[config.mk]
export PLATFORM = ihp-sg13g2
export DESIGN_NAME = frac_strobe_monitor
export DESIGN_NICKNAME = d
export VERILOG_FILES = /design/src/rtl/frac_strobe_monitor.sv
export SDC_FILE = /design/constraint.sdc
export NUM_CORES = 1
export LEC_CHECK = 0
export BUFFER_PORTS_ARGS = -buffer_cell sg13g2_buf_2
export CAP_MARGIN = 0
export CORE_MARGIN = 25
export CORE_UTILIZATION = 59
export DETAILED_ROUTE_END_ITERATION = 7
export GPL_TIMING_DRIVEN = 0
export PLACE_DENSITY = 0.82
export REMOVE_ABC_BUFFERS = 1
export SLEW_MARGIN = 20
export SYNTH_ARGS = -nofsm -noshare
export SYNTH_HDL_FRONTEND = slang
export SYNTH_SLANG_ARGS = --single-unit
[constraint.sdc]
create_clock -name clk -period 2.3 [get_ports clk]
set_input_delay 0 -clock clk [delete_from_list [all_inputs] [get_ports clk]]
set_output_delay 0 -clock clk [all_outputs]
set_load 0.02 [all_outputs]
[src/rtl/frac_strobe_monitor.sv]
// Receive-side checker for a fractional-rate strobe train: measures strobe intervals
// and per-window totals, flags illegal spacing, and reports lock after clean windows.
module frac_strobe_monitor #(
  parameter int SOURCE_NUM   = 76,
  parameter int DEST_NUM     = 10,
  parameter int LOCK_WINDOWS = 4
) (
  input  logic        clk,
  input  logic        rst,
  input  logic        strobe_in,
  input  logic        clear,
  output logic [7:0]  interval,
  output logic        interval_vld,
  output logic [15:0] window_total,
  output logic        window_vld,
  output logic        locked,
  output logic        err_interval,
  output logic        err_total,
  output logic [7:0]  err_cnt
);

  localparam int SDIV = SOURCE_NUM / DEST_NUM;
  localparam logic [7:0]  K_LO     = 8'(SDIV);
  localparam logic [7:0]  K_HI     = 8'(SDIV + 1);
  localparam logic [7:0]  LAST_IDX = 8'(DEST_NUM - 1);
  localparam logic [7:0]  LOCK_MAX = 8'(LOCK_WINDOWS);
  localparam logic [15:0] SRC_TOT  = 16'(SOURCE_NUM);

  typedef enum logic [1:0] {IDLE = 2'd0, ACQ = 2'd1, TRACK = 2'd2} state_t;

  state_t      state_r, state_s;
  logic [7:0]  gap_r, gap_s;
  logic [7:0]  idx_r, idx_s;
  logic [15:0] sum_r, sum_s;
  logic [7:0]  lock_cnt_r, lock_cnt_s;
  logic [15:0] win_sum_s;
  logic [7:0]  lock_inc_s;
  logic [7:0]  interval_s;
  logic        interval_vld_s;
  logic [15:0] window_total_s;
  logic        window_vld_s;
  logic        locked_s;
  logic        err_interval_s;
  logic        err_total_s;
  logic [7:0]  err_cnt_s;

  function automatic logic [15:0] sat_add16(input logic [15:0] a, input logic [7:0] b);
    logic [16:0] s;
    s = {1'b0, a} + {9'd0, b};
    return s[16] ? 16'hFFFF : s[15:0];
  endfunction

  // Next-state and next-output computation; gap holds cycles elapsed since the last strobe.
  always_comb begin
    state_s        = state_r;
    gap_s          = gap_r;
    idx_s          = idx_r;
    sum_s          = sum_r;
    lock_cnt_s     = lock_cnt_r;
    interval_s     = interval;
    interval_vld_s = 1'b0;
    window_total_s = window_total;
    window_vld_s   = 1'b0;
    locked_s       = locked;
    err_interval_s = 1'b0;
    err_total_s    = 1'b0;
    err_cnt_s      = err_cnt;
    win_sum_s      = sat_add16(sum_r, gap_r);
    lock_inc_s     = (lock_cnt_r < LOCK_MAX) ? lock_cnt_r + 8'd1 : lock_cnt_r;

    if (clear) begin
      state_s        = IDLE;
      gap_s          = 8'd0;
      idx_s          = 8'd0;
      sum_s          = 16'd0;
      lock_cnt_s     = 8'd0;
      interval_s     = 8'd0;
      window_total_s = 16'd0;
      locked_s       = 1'b0;
      err_cnt_s      = 8'd0;
    end else begin
      case (state_r)
        IDLE: begin
          if (strobe_in) begin
            state_s = ACQ;
            gap_s   = 8'd1;
            idx_s   = 8'd0;
            sum_s   = 16'd0;
          end else begin
            state_s = IDLE;
          end
        end
        ACQ, TRACK: begin
          if (strobe_in) begin
            gap_s = 8'd1;
            if (gap_r < K_LO) begin
              err_interval_s = 1'b1;
              locked_s       = 1'b0;
              lock_cnt_s     = 8'd0;
              state_s        = ACQ;
              idx_s          = 8'd0;
              sum_s          = 16'd0;
            end else if (gap_r <= K_HI) begin
              interval_s     = gap_r;
              interval_vld_s = 1'b1;
              if (idx_r == LAST_IDX) begin
                window_total_s = win_sum_s;
                window_vld_s   = 1'b1;
                idx_s          = 8'd0;
                sum_s          = 16'd0;
                if (win_sum_s == SRC_TOT) begin
                  lock_cnt_s = lock_inc_s;
                  locked_s   = (lock_inc_s >= LOCK_MAX);
                  state_s    = TRACK;
                end else begin
                  err_total_s = 1'b1;
                  locked_s    = 1'b0;
                  lock_cnt_s  = 8'd0;
                  state_s     = ACQ;
                end
              end else begin
                idx_s = idx_r + 8'd1;
                sum_s = win_sum_s;
              end
            end else begin
              // Unreachable in normal flow: the timeout below fires first.
              err_interval_s = 1'b1;
              locked_s       = 1'b0;
              lock_cnt_s     = 8'd0;
              state_s        = IDLE;
            end
          end else if (gap_r >= K_HI) begin
            err_interval_s = 1'b1;
            locked_s       = 1'b0;
            lock_cnt_s     = 8'd0;
            state_s        = IDLE;
            gap_s          = 8'd0;
          end else begin
            gap_s = gap_r + 8'd1;
          end
        end
        default: begin
          state_s = IDLE;
        end
      endcase

      if ((err_interval_s || err_total_s) && (err_cnt != 8'hFF)) begin
        err_cnt_s = err_cnt + 8'd1;
      end else begin
        err_cnt_s = err_cnt;
      end
    end
  end

  // State, counters and registered outputs.
  always_ff @(posedge clk or posedge rst) begin
    if (rst) begin
      state_r      <= IDLE;
      gap_r        <= 8'd0;
      idx_r        <= 8'd0;
      sum_r        <= 16'd0;
      lock_cnt_r   <= 8'd0;
      interval     <= 8'd0;
      interval_vld <= 1'b0;
      window_total <= 16'd0;
      window_vld   <= 1'b0;
      locked       <= 1'b0;
      err_interval <= 1'b0;
      err_total    <= 1'b0;
      err_cnt      <= 8'd0;
    end else begin
      state_r      <= state_s;
      gap_r        <= gap_s;
      idx_r        <= idx_s;
      sum_r        <= sum_s;
      lock_cnt_r   <= lock_cnt_s;
      interval     <= interval_s;
      interval_vld <= interval_vld_s;
      window_total <= window_total_s;
      window_vld   <= window_vld_s;
      locked       <= locked_s;
      err_interval <= err_interval_s;
      err_total    <= err_total_s;
      err_cnt      <= err_cnt_s;
    end
  end

endmodule

==> flow_summary_export.csv, run 1 <==
group,metric,value,unit
status,status,"finished with violations",
status,violations,"fanout limit",
place,gp_congestion,0.472,
drt,drt-initial-drc-count,369,
setup_path,cp.arrival,2.36,ns
yosys,synthTopCellsByArea,"dfrbpq_1 48%, o21ai_1 7.8%, a21oi_1 5.1%",
sta,fin_crit_sh,0.929,
floorplan,row_count,29,
yosys,syn_avg_cell_area,15.2,um^2
grt,grt_overflow,0,
cells_and_area,mostFrequentLayoutCells,"72 x dfrbpq_1, 63 x o21ai_1, 47 x nand2_1, 47 x nor2_1, 42 x buf_2",
setup_path,critPathMaxFanout,8,
setup_path,required,2.52,ns
setup_path,cp_slowest_stage_delay,0.23,ns
clock_network,numCtsBuffers,17,
grt,grt_usage,0.0736,
grt,first_global_vias,3487,
setup_path,path_buf_inv,3,
setup_path,rrSetupSlack,0.16,ns
setup_path,crit_family,"simple AND/OR/NAND/NOR gates",
floorplan,die_area,26100,um^2
run,cap_violations,0,
cells_and_area,num-fill-cells,614,
yosys,netlist.top_cell.by_area,"dfrbpq_1",
power,sw_frac_of_total,0.153,
grt,antenna_found_initial,0,
clock_network,htree_levels,4,
sta,drv_fanout,1,
clock_network,cts_tree,"done",
drt,ant_nets,0,
floorplan,die_y,162,um
drt,dr_total_vias,3611,
drt,dr.pass1.iters,4,
power,ir_drop,4.33,mV
cells_and_area,design_area,8160,um^2
sta,setup_violations,0,
yosys,ys_seq_area_frac,0.481,
yosys,synth_cells,484,
setup_path,crit_path_start_kind,"flip-flop",
cells_and_area,multi_input_area,3350,um^2
cells_and_area,final_cells,552,
clock_network,clkSlewWorstSetupHoldPaths,0.03,ns
yosys,ys_ff_latch,72,
cells_and_area,drive_gt1_frac,0.132,
place,dp_worst_setup_slack,0.0860,ns
power,p_int,2260,uW
sta,min_period,2.14,ns
power,power.share.clock,0.330,
sta,skew,0.0137,ns
place,io_buffers,40,
setup_path,path_class,"reg -> reg",
yosys,synth_top_cell_area_share,0.481,
yosys,syn_area,7340,um^2
setup_path,r2r_cells,11,
worst_hold_path,min_path_type,"in -> async",
sta,layout_setup_ws,0.164,ns
sta,finalSetupTns,0,ns
place,placed_area,7640,um^2
yosys,synth.distinct_cells,33,
setup_path,cp-end-kind,"flip-flop",
grt,grt_pass1_wl,22200,um
clock_network,clk_latency,0.35,ns
floorplan,core_area,12200,um^2
drt,wl,13800,um
floorplan,start_util,0.604,
power,switchingPower,409,uW
sta,slew_headroom,0.849,
power,seqPwrFrac,0.639,
power,combPwrFrac,0.031,
sta,worst_pin_slew,0.379,ns
cells_and_area,register_area,3530,um^2
clock_network,cts_root_buf,"buf_4",
cells_and_area,syn_to_final_growth,11.2,%
clock_network,clockBufferDepth,2,
place,placedCellCount,522,
setup_path,cp_slowest_cell,"a221oi_1",
cells_and_area,layout.nets,550,
cells_and_area,final_common_cell,"dfrbpq_1",
setup_path,worstPathCellList,"buf_1 > buf_2 > a22oi_1 > nor3_2 > or3_1 > nand4_1 > a221oi_1 > buf_2 > nand4_1 > nor2b_2 > a21oi_2",
power,power_leakage,0.292,uW
grt,grt_max_degree,17,
clock_network,clock_sinks,72,
sta,rsz0062_at_grt,"no",
sta,fmax,0.468,GHz
power,power_density,328,nW/um^2
floorplan,ioPinCount,41,
floorplan,die-width,162,um
cells_and_area,n_antenna_cell,0,
sta,hold_viol,0,
drt,routedWlPerCell,25.0,um
yosys,yosys_warnings,1,
floorplan,taps,0,
sta,maxSlewViolCount,0,
power,total_power,2670,uW
place,hpwl,10400,um
drt,viasPerCell,6.54,
drt,drc,0,
setup_path,crit_cells,11,
[cells by family after synthesis]
logic type / Yosys count / synth area share
AND/OR/NAND/NOR: 195 / 0.233
AO/OA/AOI/OAI: 127 / 0.169
flip-flops: 72 / 0.481
buffers and inverters: 65 / 0.0648
XOR/XNOR: 19 / 0.0376
multiplexers: 6 / 0.0148
[synth_stat cells]
library cell,instances
dfrbpq_1,72
o21ai_1,63
nor2_1,49
nand2_1,47
a21oi_1,41
buf_1,27
inv_1,25
nor3_1,17
a21o_1,15
nand3_1,15
xnor2_1,14
and2_1,12
buf_2,10
nand4_1,9
nand2b_1,7
nor2b_1,7
mux2_1,6
or2_1,6
a221oi_1,5
and3_1,5
xor2_1,5
nor2b_2,4
or3_1,4
nor2_2,3
nor4_1,3
a22oi_1,2
and4_1,2
buf_4,2
nor3_2,2
or4_1,2
a21oi_2,1
buf_8,1
nand3b_1,1
[final timing paths]
kind | from | endpoint
max in group asynchronous | rst | sum_r[8]
hold reg to reg | window_total[1] | window_total[1]
setup reg to reg | gap_r[0] | lock_cnt_r[2]
min in group clk | window_total[1] | window_total[1]
hold / removal | rst | interval[4]
setup / recovery | gap_r[0] | lock_cnt_r[2]
[repair_timing]
item | CTS | global route
setup buffers | 0 | 2
setup endpoints to repair | 0 | 33
endpoints found under the hold margin | 5 | 0
hold buffers | 3 | 0
gates resized for setup | 0 | 5
[power by group through the flow]
| stage | Clock, uW | Combinational (uW) | Sequential, uW |
|---|---|---|---|
| finish | 882 | 83.9 | 1710 |
| global route | 946 | 92.9 | 1710 |
| CTS | 893 | 83.0 | 1710 |
| detailed placement | 0 | 78.6 | 1720 |
| global placement | 0 | 62.8 | 1730 |
| floorplan | 0 | 43.6 | 1730 |
[layer usage]
layer	global-route usage	routed length, um	vias to the layer above
Metal5	0	0	-
Metal1	-	-	1824
Metal3	0.105	5730	126
Metal2	0.200	7510	1661
Metal4	0.000694	562	0
[sequential cells by signal (all words and copies together), names as in the netlist, 2 cells and up]
name	flops
sum_r	16
window_total	16
err_cnt	8
idx_r	8
lock_cnt_r	8
interval	5
gap_r	4
state_r	2
[worst reg2reg max path, stage delays in order (launching register included)]
cell and delay [ns]:
dfrbpq_1 0.17, buf_1 0.17, buf_2 0.17, a22oi_1 0.12, nor3_2 0.20, or3_1 0.17, nand4_1 0.19, a221oi_1 0.23
buf_2 0.13, nand4_1 0.17, nor2b_2 0.20, a21oi_2 0.08
[per-stage QoR]
step | hold slack, ns | utilization
2_1_floorplan | 0.0527 | -
3_3_place_gp | 0.244 | 0.606
3_5_place_dp | 0.244 | 0.628
4_1_cts | 0.0280 | 0.668
5_1_grt | 0.00889 | 0.671
6_report | 0.0346 | 0.671
[final cells by class]
class,count,share of cell area
inverters,25,0.0167
clock inverters,8,0.00534
multi-input cells,347,0.411
repair buffers,83,0.0865
flip-flops and latches,72,0.432
clock buffers,17,0.0480
No activity file was read; power rests on OpenSTA's default activity.
==> run 2: changes to the inputs <==
--- a/config.mk
+++ b/config.mk
@@ -11,6 +11,7 @@
 export CORE_UTILIZATION = 59
 export DETAILED_ROUTE_END_ITERATION = 7
 export GPL_TIMING_DRIVEN = 0
+export MAX_ROUTING_LAYER = Metal4
 export PLACE_DENSITY = 0.82
 export REMOVE_ABC_BUFFERS = 1
 export SLEW_MARGIN = 20
==> run 2 against run 1 <==
Against the previous run: the run still ends with fanout limit unresolved; setup slack improved by 0.0078 ns; routed wire length decreased by 0.44%; die area unchanged; register-to-register slack about the same; combinational power about the same; via count increased by 0.53%; sequential share of layout area about the same; clock skew decreased by 0.0089 ns; design area about the same; sequential cell count unchanged; non-clock buffer count decreased by 1; utilization decreased by 0.060 points; critical endpoint unchanged.
==> flow_summary_export.csv, run 2 (synthesis gave the netlist of run 1 again) <==
group,metric,value,unit
status,status,"finished with violations",
status,violations,"fanout limit",
place,dp_worst_setup_slack,0.0860,ns
setup_path,required,2.51,ns
power,power.share.clock,0.330,
power,ir_drop,4.36,mV
setup_path,worstPathCellList,"buf_1 > buf_2 > a22oi_1 > nor3_2 > or3_1 > nand4_1 > a221oi_1 > buf_2 > nand4_1 > nor2b_2 > a21oi_2",
cells_and_area,design_area,8150,um^2
drt,viasPerCell,6.59,
floorplan,ioPinCount,41,
floorplan,core_area,12200,um^2
cells_and_area,mostFrequentLayoutCells,"72 x dfrbpq_1, 63 x o21ai_1, 47 x nand2_1, 47 x nor2_1, 42 x buf_2",
grt,gr-usage-metal2,0.202,
setup_path,startpoint,"gap_r[0]",
run,cap_violations,0,
place,hpwl,10400,um
power,combPwrFrac,0.031,
setup_path,cp-end-kind,"flip-flop",
sta,hold_viol,0,
power,seqPwrFrac,0.639,
sta,skew,0.00478,ns
power,sw_frac_of_total,0.153,
cells_and_area,drive_gt1_frac,0.132,
setup_path,r2r_cells,11,
sta,maxSlewViolCount,0,
sta,worst_pin_slew,0.366,ns
grt,grt_overflow,0,
cells_and_area,final_util,0.671,
drt,ant_nets,0,
grt,grt_usage,0.102,
floorplan,die_y,162,um
setup_path,reg2reg_to,"lock_cnt_r[2]",
drt,dr.pass1.iters,4,
sta,drv_fanout,1,
sta,fin_crit_sh,0.925,
cells_and_area,final_common_cell,"dfrbpq_1",
cells_and_area,n_antenna_cell,0,
grt,first_global_vias,3503,
floorplan,die-width,162,um
power,p_int,2260,uW
setup_path,critPathMaxFanout,8,
clock_network,cts_tree,"done",
place,io_buffers,40,
setup_path,cp_slowest_cell,"a221oi_1",
worst_hold_path,min_path_type,"in -> async",
place,placed_area,7640,um^2
grt,grt_pass1_wl,22200,um
clock_network,clockBufferDepth,2,
sta,fmax,0.470,GHz
sta,min_period,2.13,ns
sta,holdWs,0.0376,ns
setup_path,r2r_start,"gap_r[0]",
grt,grt_max_degree,17,
drt,drc,0,
place,gp_congestion,0.579,
setup_path,cp.arrival,2.34,ns
power,power_leakage,0.292,uW
sta,layout_setup_ws,0.172,ns
floorplan,taps,0,
floorplan,row_count,29,
clock_network,htree_levels,4,
sta,rsz0062_at_grt,"no",
setup_path,rrSetupSlack,0.17,ns
clock_network,numCtsBuffers,17,
grt,antenna_found_initial,0,
setup_path,path_class,"reg -> reg",
sta,slew_headroom,0.854,
drt,routedWlPerCell,24.9,um
floorplan,die_area,26100,um^2
place,placedCellCount,522,
cells_and_area,final_cells,551,
grt,use_metal3,0.104,
clock_network,cts_root_buf,"buf_4",
setup_path,cp_slowest_stage_delay,0.23,ns
clock_network,clkSlewWorstSetupHoldPaths,0.03,ns
clock_network,clk_latency,0.34,ns
drt,drt-initial-drc-count,364,
cells_and_area,layout.nets,549,
grt,grt_use_metal4,0.000694,
cells_and_area,syn_to_final_growth,11.1,%
drt,wl,13700,um
grt,top_usage_layer,"Metal2",
power,power_density,328,nW/um^2
clock_network,clock_sinks,72,
sta,setup_violations,0,
power,switchingPower,408,uW
drt,dr_total_vias,3630,
setup_path,crit_path_start_kind,"flip-flop",
cells_and_area,reg_top3,"sum_r: 16 flops, window_total: 16 flops",
floorplan,start_util,0.604,
==> run 2: cell count changes in the layout (fill, tap and decap cells not counted) <==
cell and delta:
buf_1 -1
==> run 2: critical path, delay by kind of cell (launching register included) <==
family,cells,cell delay (ns)
AND/OR/NAND/NOR,5,0.93
buffers and inverters,3,0.47
AO/OA/AOI/OAI,3,0.44
flip-flops,1,0.17
==> run 2: what timing repair did <==
item	4_1_cts	5_1_grt
endpoints found under the setup margin	0	33
endpoints found under the hold margin	5	0
setup buffers	0	1
hold buffers	3	0
gates resized for setup	0	5
==> run 2: layout make-up <==
cell class | instances | area, um^2
Clock buffer | 17 | 392
Clock inverter | 8 | 43.5
Fill cell | 615 | 4000
Inverter | 25 | 136
Multi-Input combinational cell | 347 | 3350
Sequential cell | 72 | 3530
Timing Repair Buffer | 82 | 699
==> run 2: power by group through the flow <==
stage,clock network [uW],registers (uW),logic [uW]
3_3_place_gp,0,1730,62.8
2_1_floorplan,0,1730,43.6
5_1_grt,945,1710,92.9
6_report,880,1710,83.8
4_1_cts,893,1710,83.0
3_5_place_dp,0,1720,78.6
==> run 2: stage by stage <==
stage                     power (uW)  TNS, ns
final                           2670        0
after global routing            2740        0
after CTS                       2680        0
after detailed placement        1800        0
after global placement          1800    -2.62
after floorplan                 1770        0
==> run 2: per-layer routing <==
layer | up-vias | wire length [um]
Metal3 | 152 | 5670
Metal5 | - | 0
Metal2 | 1655 | 7260
Metal1 | 1823 | -
Metal4 | 0 | 803
==> run 2: worst max path at each step <==
stage	slack [ns]	depth (start not counted)	to
final	0.17	11	lock_cnt_r[2]
after global routing	0.002	11	lock_cnt_r[2]
after CTS	0.07	10	lock_cnt_r[2]
after detailed placement	0.09	10	lock_cnt_r[2]
after global placement	-0.18	8	state_r[1]
after floorplan	0.46	7	sum_r[6]
==> run 3: changes to the inputs <==
--- a/config.mk
+++ b/config.mk
@@ -7,7 +7,7 @@
 export LEC_CHECK = 0
 export BUFFER_PORTS_ARGS = -buffer_cell sg13g2_buf_2
 export CAP_MARGIN = 0
-export CORE_MARGIN = 25
+export CORE_MARGIN = 18
 export CORE_UTILIZATION = 59
 export DETAILED_ROUTE_END_ITERATION = 7
 export GPL_TIMING_DRIVEN = 0
==> run 3 against run 2 <==
Against the previous run: the flow still finishes with violations (fanout limit); global-route usage is 2.6 points higher; via count is 0.85% higher; maximum frequency is 1.3% higher; non-clock buffer count stayed put; clock skew is 0.00099 ns lower; largest power group unchanged.
==> flow_summary_export.csv, run 3 (synthesis gave the netlist of run 1 again) <==
group,metric,value,unit
status,status,"finished with violations",
status,violations,"fanout limit",
floorplan,start_util,0.604,
cells_and_area,layout.nets,549,
setup_path,rrSetupSlack,0.20,ns
cells_and_area,multi_input_area,3350,um^2
setup_path,path_common_cell,"nand4_1",
setup_path,r2r_cells,10,
drt,wl_metal2,7150,um
grt,grt_usage,0.128,
clock_network,numCtsBuffers,17,
sta,fmax,0.476,GHz
drt,wl_metal4,790,um
sta,worst_pin_slew,0.477,ns
grt,first_global_vias,3691,
setup_path,cp-end-kind,"flip-flop",
sta,min_period,2.10,ns
cells_and_area,final_common_cell,"dfrbpq_1",
setup_path,crit_path_start_kind,"flip-flop",
place,io_buffers,40,
grt,grt_max_degree,17,
setup_path,required,2.51,ns
clock_network,htree_levels,4,
floorplan,row_count,29,
cells_and_area,reg_top3,"sum_r: 16 flops, window_total: 16 flops",
sta,rsz0062_at_grt,"no",
clock_network,clk_latency,0.34,ns
clock_network,cts_root_buf,"buf_4",
floorplan,ioPinCount,41,
setup_path,r2r_start,"gap_r[0]",
grt,grt_overflow,0,
drt,wl_metal3,5950,um
floorplan,taps,0,
clock_network,clockBufferDepth,2,
power,power_leakage,0.295,uW
setup_path,cp_slowest_stage_delay,0.23,ns
cells_and_area,n_antenna_cell,0,
cells_and_area,num-fill-cells,609,
sta,holdWs,0.0317,ns
floorplan,die_area,21800,um^2
power,ir_drop,3.42,mV
place,placedCellCount,523,
cells_and_area,drive_gt1_frac,0.129,
place,gp_congestion,0.579,
setup_path,crit_cells,10,
cells_and_area,design_area,8140,um^2
floorplan,core_area,12200,um^2
clock_network,clock_sinks,72,
drt,wl,13900,um
drt,dr.pass1.iters,4,
drt,drt-initial-drc-count,255,
sta,layout_setup_ws,0.200,ns
floorplan,die_y,148,um
cells_and_area,final_cells,551,
worst_hold_path,min_path_type,"in -> async",
floorplan,die-width,148,um
drt,drc,0,
setup_path,path_buf_inv,2,
setup_path,crit_family,"simple AND/OR/NAND/NOR gates",
power,power_density,329,nW/um^2
setup_path,reg2reg_to,"lock_cnt_r[2]",
setup_path,critPathMaxFanout,8,
cells_and_area,register_area,3530,um^2
clock_network,cts_tree,"done",
grt,antenna_found_initial,0,
sta,drv_fanout,1,
drt,ant_nets,0,
cells_and_area,mostFrequentLayoutCells,"72 x dfrbpq_1, 63 x o21ai_1, 48 x nor2_1",
place,placed_area,7650,um^2
place,hpwl,10400,um
sta,slew_headroom,0.810,
sta,skew,0.00379,ns
setup_path,crit_path_end,"lock_cnt_r[2]",
setup_path,path_class,"reg -> reg",
cells_and_area,syn_to_final_growth,10.9,%
sta,fin_crit_sh,0.913,
setup_path,cp_slowest_cell,"nand4_1",
setup_path,startpoint,"gap_r[0]",
drt,routedWlPerCell,25.2,um
drt,dr_total_vias,3661,
clock_network,clkSlewWorstSetupHoldPaths,0.03,ns
place,dp_worst_setup_slack,0.104,ns
setup_path,cp.arrival,2.31,ns
sta,setup_violations,0,
setup_path,worstPathCellList,"buf_1 > a22oi_1 > nor3_2 > or3_1 > nand4_1 > a221oi_1 > buf_2 > nand4_1 > nor2b_1 > a21oi_2",
sta,maxSlewViolCount,0,
grt,grt_pass1_wl,22700,um
sta,hold_viol,0,
run,cap_violations,0,
drt,viasPerCell,6.64,
==> run 3: repair_timing <==
action	4_1_cts	5_1_grt
gates resized for setup	0	3
setup endpoints to repair	0	14
setup buffers	0	1
endpoints found under the hold margin	7	0
hold buffers	2	0
==> run 3: worst min path at each step <==
stage,start,endpoint,slack [ns],cells past startpoint
6_report,rst,interval[3],0.03,3
5_1_grt,rst,interval[3],0.04,3
4_1_cts,rst,interval[3],0.02,3
3_5_place_dp,err_total,err_total,0.24,1
3_3_place_gp,err_total,err_total,0.24,1
2_1_floorplan,clear,err_cnt[7],0.05,1
==> run 3: metal layers <==
layer   track usage  vias up  part of all wire
Metal1            -     1824                 -
Metal2        0.243     1695              0.51
Metal3        0.136      142              0.43
Metal4      0.00149        0             0.057
Metal5            -        -                 0
==> run 3: per-stage QoR <==
step	power, uW	util	TNS, ns
after CTS	2690	0.668	0
after global placement	1800	0.606	-2.03
after global routing	2750	0.669	0
after detailed placement	1800	0.629	0
after floorplan	1770	-	0
final	2670	0.669	0
==> run 3: worst min-delay path, cell delays in order <==
cell   delay, ns
buf_2       0.06
inv_1       0.05
buf_1       0.14
==> run 3: report_power, final <==
group | switching [uW] | internal [uW] | total, uW
Combinational | 58.7 | 24.8 | 83.5
Clock | 348 | 535 | 883
Sequential | 5.81 | 1700 | 1710
Total | 413 | 2260 | 2670
==> run 3: cell type report <==
type | count | share of cell area
inverters | 25 | 0.0167
multi-input cells | 347 | 0.411
flip-flops and latches | 72 | 0.434
repair buffers | 82 | 0.0847
clock buffers | 17 | 0.0482
clock inverters | 8 | 0.00535
